<file path="src/rtl/pwm_capture.sv">
// PWM receiver: measures high time and period of pwm_in in clk cycles.
// Optional glitch filter compiled in with `define PWM_CAP_GLITCH_FILTER_EN.
module pwm_capture #(
   parameter int CW          = 9,
   parameter int SYNC_STAGES = 2,
   parameter int FILT_LEN    = 3
) (
   input  logic          clk,
   input  logic          rst_n,
   input  logic          pwm_in,
   output logic [CW-1:0] high_cnt,
   output logic [CW-1:0] period_cnt,
   output logic          meas_valid,
   output logic          timeout,
   output logic          busy
);

   localparam logic [CW-1:0] CNT_MAX = {CW{1'b1}};

   typedef enum logic [1:0] {IDLE, HIGH, LOW} state_e;

   logic [SYNC_STAGES-1:0] sync_q;
   logic                   s_sync, s, s_prev_q, rise, fall;
   state_e                 state_q;
   logic [CW-1:0]          cnt_q, hi_lat_q, high_cnt_q, period_cnt_q, cnt_inc;
   logic                   meas_valid_q, timeout_q, busy_q, sat;

   always_ff @(posedge clk or negedge rst_n) begin
      if (!rst_n) sync_q <= '0;
      else        sync_q <= {sync_q[SYNC_STAGES-2:0], pwm_in};
   end
   assign s_sync = sync_q[SYNC_STAGES-1];

`ifdef PWM_CAP_GLITCH_FILTER_EN
   localparam int FCW = $clog2(FILT_LEN + 1);
   logic [FCW-1:0] fcnt_q;
   logic           filt_q;

   // Level flips only after FILT_LEN consecutive samples disagreeing with it.
   always_ff @(posedge clk or negedge rst_n) begin
      if (!rst_n) begin
         fcnt_q <= '0;
         filt_q <= 1'b0;
      end else if (s_sync == filt_q) begin
         fcnt_q <= '0;
      end else if (fcnt_q == FCW'(FILT_LEN - 1)) begin
         fcnt_q <= '0;
         filt_q <= s_sync;
      end else begin
         fcnt_q <= fcnt_q + 1'b1;
      end
   end
   assign s = filt_q;
`else
   logic unused_filt_len;
   assign unused_filt_len = (FILT_LEN > 0);
   assign s = s_sync;
`endif

   always_ff @(posedge clk or negedge rst_n) begin
      if (!rst_n) s_prev_q <= 1'b0;
      else        s_prev_q <= s;
   end

   assign rise    = s & ~s_prev_q;
   assign fall    = ~s & s_prev_q;
   assign sat     = (cnt_q == CNT_MAX);
   // Saturating increment: an edge on the saturation cycle must not wrap cnt.
   assign cnt_inc = sat ? cnt_q : cnt_q + 1'b1;

   always_ff @(posedge clk or negedge rst_n) begin
      if (!rst_n) begin
         state_q      <= IDLE;
         cnt_q        <= '0;
         hi_lat_q     <= '0;
         high_cnt_q   <= '0;
         period_cnt_q <= '0;
         meas_valid_q <= 1'b0;
         timeout_q    <= 1'b0;
         busy_q       <= 1'b0;
      end else begin
         meas_valid_q <= 1'b0;
         timeout_q    <= 1'b0;
         case (state_q)
            IDLE: begin
               if (rise) begin
                  cnt_q   <= CW'(1);
                  state_q <= HIGH;
                  busy_q  <= 1'b1;
               end
            end
            HIGH: begin
               if (fall) begin
                  hi_lat_q <= cnt_q;
                  cnt_q    <= cnt_inc;
                  state_q  <= LOW;
               end else if (sat) begin
                  timeout_q <= 1'b1;
                  cnt_q     <= '0;
                  state_q   <= IDLE;
                  busy_q    <= 1'b0;
               end else begin
                  cnt_q <= cnt_inc;
               end
            end
            LOW: begin
               if (rise) begin
                  period_cnt_q <= cnt_q;
                  high_cnt_q   <= hi_lat_q;
                  meas_valid_q <= 1'b1;
                  cnt_q        <= CW'(1);
                  state_q      <= HIGH;
               end else if (sat) begin
                  timeout_q <= 1'b1;
                  cnt_q     <= '0;
                  state_q   <= IDLE;
                  busy_q    <= 1'b0;
               end else begin
                  cnt_q <= cnt_inc;
               end
            end
            default: begin
               state_q <= IDLE;
               busy_q  <= 1'b0;
            end
         endcase
      end
   end

   assign high_cnt   = high_cnt_q;
   assign period_cnt = period_cnt_q;
   assign meas_valid = meas_valid_q;
   assign timeout    = timeout_q;
   assign busy       = busy_q;

endmodule
</file>
<file path="config.mk">
export PLATFORM = ihp-sg13g2
export DESIGN_NAME = pwm_capture
export DESIGN_NICKNAME = d
export VERILOG_FILES = /design/src/rtl/pwm_capture.sv
export SDC_FILE = /design/constraint.sdc
export NUM_CORES = 1
export LEC_CHECK = 0
export BUFFER_PORTS_ARGS = -buffer_cell sg13g2_buf_2
export CAP_MARGIN = 20
export CORE_MARGIN = 24
export CORE_UTILIZATION = 40
export DETAILED_ROUTE_END_ITERATION = 8
export PLACE_DENSITY = 0.72
export REMOVE_ABC_BUFFERS = 1
export SETUP_SLACK_MARGIN = 0.02
export SYNTH_ARGS = -nofsm -noshare
export SYNTH_HDL_FRONTEND = slang
export SYNTH_SLANG_ARGS = --single-unit
</file>
<file path="constraint.sdc">
create_clock -name clk -period 1.7 [get_ports clk]
set_clock_uncertainty 0.2 [all_clocks]
set_input_delay 0.255 -clock clk [delete_from_list [all_inputs] [get_ports clk]]
set_output_delay 0.255 -clock clk [all_outputs]
set_load 0.1 [all_outputs]
</file>
==> results.cfg, run 1 <==
[sta]
fin_setup_tns_ns = 0
relSlewSlack_pct = 88.55
holdWs_ns = -0.001642
fmaxAchievable_ghz = 0.7064
finalMaxSlewViolations = 0
setup_viol = 0
finalHoldViolations = 1
drv_fanout = 0
worst_slew_pin_slew_ns = 0.2871
fin_crit_sh_pct = 83.27
min_period_ns = 1.416
rsz0062_at_grt = no

[critical_path]
cp_cell_sequence = nand3_1 -> nor3_2 -> nand2_2 -> o21ai_1 -> nor2b_1
slowest_stage = nor3_2
crit_type = flop to flop
critPathMaxFanout = 8
reg2reg_from = cnt_q[0]
startpoint_type = flop
crit_path_end_kind = flop
startpoint = cnt_q[0]
max_stage_delay_ns = 0.28
critical_path_buf_inv_count = 0
crit_family = simple AND/OR/NAND/NOR gates
cp.required_ns = 1.61
critPathArrivalTime_ns = 1.33

[die]
design.core.area_um2 = 8096
design.die.area_um2 = 19920
row_count = 23
start_util_pct = 42.87
taps = 0
io_pins = 24
die_h_um = 141.2
fp.dieW_um = 141.2

[outcome]
violations = hold timing
status = complete, but fails checks

[global_routing]
grt_antenna_before_repair = 0
grt_pass1_wl_um = 8776
first_global_vias = 1461
grt_max_degree = 9
grt_overflow = 0
track_usage_pct = 4.017

[place]
place_hpwl_um = 3947
portBuffers = 23
routabilityCongestion = 0.4804
placed_cell_area_um2 = 3736
placed_cells = 200

[power]
leakage_nw = 283.9
powerDensity_nw_per_um2 = 759.5
peakVddDrop_uv = 3753

[clock_tree]
cts_setup_buffers = 0
numCtsBuffers = 9
htree_levels = 3
cts.sinks = 44
clk_pin_slew_ns = 0.04
clock_latency_ns = 0.23
cts_tree = done
clockBufferDepth = 2
root_buffer = buf_4

[synthesis]
post_synth.cell_area_avg_um2 = 20.78
synthCells = 167
yosysWarnings = 1
ys_seq_area_share_pct = 62.10
synth_cell_types = 24
ys_ff_latch = 44
syn_area_um2 = 3471

[route]
num_vias = 1313
drtIter0Drc = 70
vias_per_cell = 6.136
wl_um = 5298
wire_per_inst_um = 24.76
first_pass_iters = 4
ant_nets = 0
drc = 0

[final_layout]
nets = 215
mostFrequentLayoutCells = 44 x dfrbpq_1, 26 x buf_2, 20 x mux2_1, 16 x o21ai_1, 13 x nand2_1
final_area_um2 = 3905
fin_cells = 214
area_growth_pct = 12.49
final_common_cell = dfrbpq_1
antenna_cells = 0
drive_gt1_share_pct = 20.09

[worst_hold_path]
hold_start = sync_q[0]
hold_class = flop to flop

[run]
cap_violations = 0
area by class of cell:
type                    count  area, um2
fillers                   454       4191
flip-flops and latches     44       2156
multi-input cells         112       1227
repair buffers             38      332.0
clock buffers               9      130.6
inverters                   7      38.10
clock inverters             4      21.77
sequential cells by signal (all words and copies together), names as in the netlist:
signal,count
cnt_q,9
period_cnt,9
meas_valid,1
high_cnt,9
hi_lat_q,9
s_prev_q,1
busy,1
timeout,1
sync_q,2
state_q,2
stage by stage:
step	power, W	setup WS (ns)	hold WS [ns]	util, %
after floorplan	0.002369	0.2799	-0.01642	-
after global placement	0.002552	0.2896	-0.01410	46.15
after detailed placement	0.002563	0.3024	-0.01147	46.15
after CTS	0.002990	0.2746	0.0007102	48.23
after global routing	0.003105	0.1546	0.005461	48.23
final	0.002966	0.2844	-0.001642	48.23
Yosys cell counts:
cell type / count / area share, %
inv_1: 7 / 1.1
a221oi_1: 1 / 0.42
a21oi_1: 9 / 2.4
dfrbpq_1: 44 / 62
and3_1: 2 / 0.73
nand2_1: 13 / 2.7
and2_1: 3 / 0.78
or2_1: 2 / 0.52
and2_2: 1 / 0.31
nor2b_2: 3 / 1.1
a22oi_1: 5 / 1.6
nand2_2: 1 / 0.31
a21oi_2: 2 / 0.84
buf_8: 1 / 0.68
nand3_1: 7 / 1.8
nor2b_1: 5 / 1.3
buf_2: 3 / 0.78
nor3_2: 1 / 0.47
nand4_1: 1 / 0.31
mux2_1: 20 / 10
a21o_1: 3 / 1.1
o21ai_1: 16 / 4.2
nand2b_1: 9 / 2.4
nor2_1: 8 / 1.7
report_power, final:
group	total (W)	internal [W]	switching, W
combinational	0.000779	0.000266	0.000513
clock	0.000430	0.000201	0.000228
sequential	0.00176	0.00166	0.000101
total	0.00297	0.00212	0.000843
metal layers:
layer	global-route usage (%)	routed length (um)
Metal2	9.514	2777
Metal3	6.839	2480
Metal4	0	41
Metal5	0	0
final timing paths:
kind | end | slack, ns | depth (start not counted)
hold / removal | sync_q[1] | -0.002 | 0
setup / recovery | cnt_q[0] | 0.28 | 5
min in group asynchronous | busy | 0.04 | 1
max in group asynchronous | high_cnt[1] | 0.84 | 3
setup reg to reg | cnt_q[0] | 0.28 | 5
hold reg to reg | sync_q[1] | -0.002 | 0
cells by family (layout without fill, tap and decap cells):
family,after synthesis,count (layout),share of synthesized area (%)
AO/OA/AOI/OAI,36,36,10.45
multiplexers,20,20,10.46
buffers and inverters,11,58,2.562
AND/OR/NAND/NOR,56,56,14.43
flip-flops,44,44,62.10
repair_timing:
action | in CTS | in global routing
endpoints found under the hold margin | 1 | 0
hold buffers | 1 | 0
gates resized for setup | 0 | 0
Note: power is estimated with default switching activity, not from simulation.
==> inputs of run 2 (changes only) <==
Clock period 1.7 ns to 1.39 ns, I/O delays scaled along.
==> run 2 against run 1 <==
The flow now finishes without violations. Non-clock buffer count is 11 higher. First-iteration DRC count shrank 29%. Die area unchanged. Total power rose by 23%. Sequential cell count unchanged. Clock-buffer cell count stayed put. Highest routed layer unchanged.
==> results.cfg, run 2 (synthesis results as in run 1) <==
[critical_path]
critPathArrivalTime_ns = 1.21
cp.required_ns = 1.30
crit_type = flop to flop
crit_path_end_kind = flop
critPathMaxFanout = 7
rr_worst_depth = 6
startpoint_type = flop

[route]
wl_um = 5480
first_pass_iters = 4
num_vias = 1321
vias_per_cell = 5.871
wl_metal3_um = 2450
wl_metal2_um = 2956
metal4WireLength_um = 73
drtIter0Drc = 50
drc = 0
wire_per_inst_um = 24.36
ant_nets = 0

[sta]
holdWs_ns = 0.02254
fin_crit_sh_pct = 93.19
finalMaxSlewViolations = 0
min_period_ns = 1.295
finalHoldViolations = 0
drv_fanout = 0
fmaxAchievable_ghz = 0.7720
rsz0062_at_grt = no
worst_slew_pin_slew_ns = 0.2219
relSlewSlack_pct = 91.15
fin_setup_tns_ns = 0
setup_viol = 0

[worst_hold_path]
hold_class = input pin to asynchronous set/reset pin

[final_layout]
nets = 226
final_area_um2 = 4015
final_common_cell = dfrbpq_1
area_growth_pct = 15.68
antenna_cells = 0
mostFrequentLayoutCells = 44 x dfrbpq_1, 25 x buf_2, 20 x mux2_1, 20 x buf_1, 16 x o21ai_1
drive_gt1_share_pct = 19.56

[run]
cap_violations = 0

[global_routing]
track_usage_pct = 4.094
grt_overflow = 0
grt_antenna_before_repair = 0
grt_max_degree = 9
grt_pass1_wl_um = 8848
first_global_vias = 1418

[die]
design.die.area_um2 = 19920
design.core.area_um2 = 8096
io_pins = 24
fp.dieW_um = 141.2
row_count = 23
die_h_um = 141.2
start_util_pct = 42.87
taps = 0

[clock_tree]
cts_resized = 0
cts_tree = done
root_buffer = buf_4
htree_levels = 3
clk_pin_slew_ns = 0.05
clockBufferDepth = 2
cts.sinks = 44
clock_latency_ns = 0.23
numCtsBuffers = 9

[power]
fin_total_pwr_w = 0.003638
peakVddDrop_uv = 9281
powerDensity_nw_per_um2 = 906.0
leakage_nw = 275.2

[place]
routabilityCongestion = 0.4814
placed_cell_area_um2 = 3799
place_hpwl_um = 4215
portBuffers = 23

[outcome]
status = complete, no violations
run 2: path summary, 6_finish.rpt:
kind | start | end | slack, ns
worst max register to register | cnt_q[5] | cnt_q[0] | 0.09
worst min-delay path | rst_n | s_prev_q | 0.02
worst max-delay path | cnt_q[5] | cnt_q[0] | 0.09
max in group asynchronous | rst_n | high_cnt[5] | 0.62
worst min register to register | sync_q[1] | s_prev_q | 0.07
min in group clk | sync_q[1] | s_prev_q | 0.07
run 2: area by class of cell:
cell class | count | area [um2]
fill | 470 | 4081
sequential | 44 | 2156
multi-input combinational | 112 | 1227
timing repair buffer | 49 | 442.7
clock buffer | 9 | 130.6
inverter | 7 | 38.10
clock inverter | 4 | 21.77
run 2: metrics by stage:
stage / utilization (%) / setup WS, ns / std cells
3_5_place_dp: 46.93 / 0.05189 / 208
4_1_cts: 49.22 / 0.02562 / 223
3_3_place_gp: 46.93 / 0.04999 / 208
6_report: 49.60 / 0.09466 / 225
5_1_grt: 49.60 / 0.008005 / 225
2_1_floorplan: - / -0.03013 / 163
run 2: repair_timing:
item	4_1_cts	5_1_grt
setup endpoints to repair	0	10
setup buffers	0	2
hold buffers	2	0
endpoints found under the hold margin	2	0
run 2: power by group:
group          total (W)  internal, W  switching [W]
Combinational    0.00100     0.000339       0.000662
Clock           0.000515     0.000246       0.000268
Sequential       0.00212      0.00203      0.0000967
run 2: worst max-delay path, stage by stage, from the launching register on:
cell      delay (ns)
dfrbpq_1        0.24
nand3_1         0.16
nor3_2          0.14
buf_8           0.11
nand2_2         0.09
o21ai_1         0.11
nor2b_1         0.12
run 2: routing by layer:
layer / global-route usage [%] / vias up / share of wire (%)
Metal2: 10.10 / 571 / 54
Metal5: 0 / - / 0
Metal4: 0 / 0 / 1.3
Metal3: 6.660 / 20 / 45
Metal1: - / 730 / -
==> inputs of run 3 (changes only) <==
Settings changed: RECOVER_POWER set to 100.
==> run 3 against run 2 <==
Clock-buffer cell count did not move. Hold slack gained 0.050 ns. Cell count is the same. Sequential cell count did not move. First-iteration DRC count fell by 2.0%. Worst setup slack hardly changed. Critical path depth is the same. Fmax hardly changed. Wire length decreased by 0.27%. Final area fell by 1.3%. Utilization decreased by 0.63 points. Critical path type unchanged. Largest cell class unchanged. Largest power group unchanged.
==> results.cfg, run 3 (synthesis results as in run 1) <==
[outcome]
status = complete, no violations

[clock_tree]
clk_pin_slew_ns = 0.05
cts.sinks = 44
numCtsBuffers = 9
root_buffer = buf_4
clock_latency_ns = 0.23
htree_levels = 3
cts_tree = done
clockBufferDepth = 2
cts_resized = 0

[power]
leakage_nw = 274.1
peakVddDrop_uv = 14660
fin_total_pwr_w = 0.003612
powerDensity_nw_per_um2 = 911.1

[route]
vias_per_cell = 5.942
ant_nets = 0
wl_um = 5465
wl_metal3_um = 2451
metal4WireLength_um = 82
drc = 0
first_pass_iters = 4
drtIter0Drc = 49
wire_per_inst_um = 24.29
num_vias = 1337
wl_metal2_um = 2931

[place]
place_ws_ns = 0.05189
routabilityCongestion = 0.4814
portBuffers = 23
place_hpwl_um = 4215

[die]
design.die.area_um2 = 19920
design.core.area_um2 = 8096
io_pins = 24
taps = 0
row_count = 23
start_util_pct = 42.87
die_h_um = 141.2
fp.dieW_um = 141.2

[sta]
holdWs_ns = 0.07291
worst_slew_pin_slew_ns = 0.4255
finalMaxSlewViolations = 0
fin_crit_sh_pct = 93.20
setup_slack_ns = 0.09447
fmaxAchievable_ghz = 0.7719
rsz0062_at_grt = no
setup_viol = 0
finalHoldViolations = 0
relSlewSlack_pct = 83.03
fin_setup_tns_ns = 0
min_period_ns = 1.296
drv_fanout = 0

[critical_path]
critPathArrivalTime_ns = 1.21
startpoint_type = flop
crit_path_end_kind = flop
crit_type = flop to flop
critPathMaxFanout = 7
cp.required_ns = 1.30

[final_layout]
final_common_cell = buf_1
mostFrequentLayoutCells = 45 x buf_1, 44 x dfrbpq_1, 20 x mux2_1, 16 x o21ai_1, 13 x nand2_1
antenna_cells = 0
area_growth_pct = 14.22
drive_gt1_share_pct = 8.444
nets = 226

[global_routing]
grt_max_degree = 9
first_global_vias = 1418
track_usage_pct = 4.094
grt_antenna_before_repair = 0
grt_overflow = 0
grt_pass1_wl_um = 8848

[worst_hold_path]
hold_class = flop to flop

[run]
cap_violations = 0
run 3: changes by cell type in the layout (fill, tap and decap cells not counted):
| cell | delta |
|---|---|
| buf_1 | +25 |
| buf_2 | -24 |
| buf_4 | -1 |
run 3: worst paths after layout:
kind	start	to	slack, ns	depth (start not counted)
setup / recovery	cnt_q[5]	cnt_q[0]	0.09	6
hold / removal	sync_q[1]	s_prev_q	0.07	0
setup reg to reg	cnt_q[5]	cnt_q[0]	0.09	6
hold reg to reg	sync_q[1]	s_prev_q	0.07	0
max in group asynchronous	rst_n	hi_lat_q[1]	0.39	3
min in group asynchronous	rst_n	s_prev_q	0.10	1
run 3: area by class of cell:
class | instances | area (um2)
fill | 483 | 4131
timing repair buffer | 49 | 391.9
clock buffer | 9 | 130.6
clock inverter | 4 | 21.77
multi-input combinational | 112 | 1227
inverter | 7 | 38.10
sequential | 44 | 2156
run 3: repair_timing:
action                                  CTS  global route
hold buffers                              2             0
hold endpoints to repair                  2             0
setup buffers                             0             2
endpoints found under the setup margin    0            10
run 3: worst max-delay path: stages (launching register included):
cell	delay (ns)
dfrbpq_1	0.25
nand3_1	0.16
nor3_2	0.14
buf_8	0.11
nand2_2	0.09
o21ai_1	0.11
nor2b_1	0.12
run 3: per-layer routing:
metal	global-route usage (%)	vias up	part of all wire, %
Metal1	-	729	-
Metal2	10.10	587	54
Metal3	6.660	21	45
Metal4	0	0	1.5
Metal5	0	-	0
run 3: metrics by stage:
stage	util, %	std cells	cell area [um2]
finish	48.97	225	3964
global route	48.97	225	3964
CTS	49.22	223	3984
detailed placement	46.93	208	3799
global placement	46.93	208	3799
floorplan	-	163	3420
run 3: where the power goes:
group	total [W]	internal, W	switching [W]
Combinational	0.000977	0.000315	0.000662
Sequential	0.00212	0.00202	0.0000958
Clock	0.000515	0.000246	0.000268
Total	0.00361	0.00259	0.00103
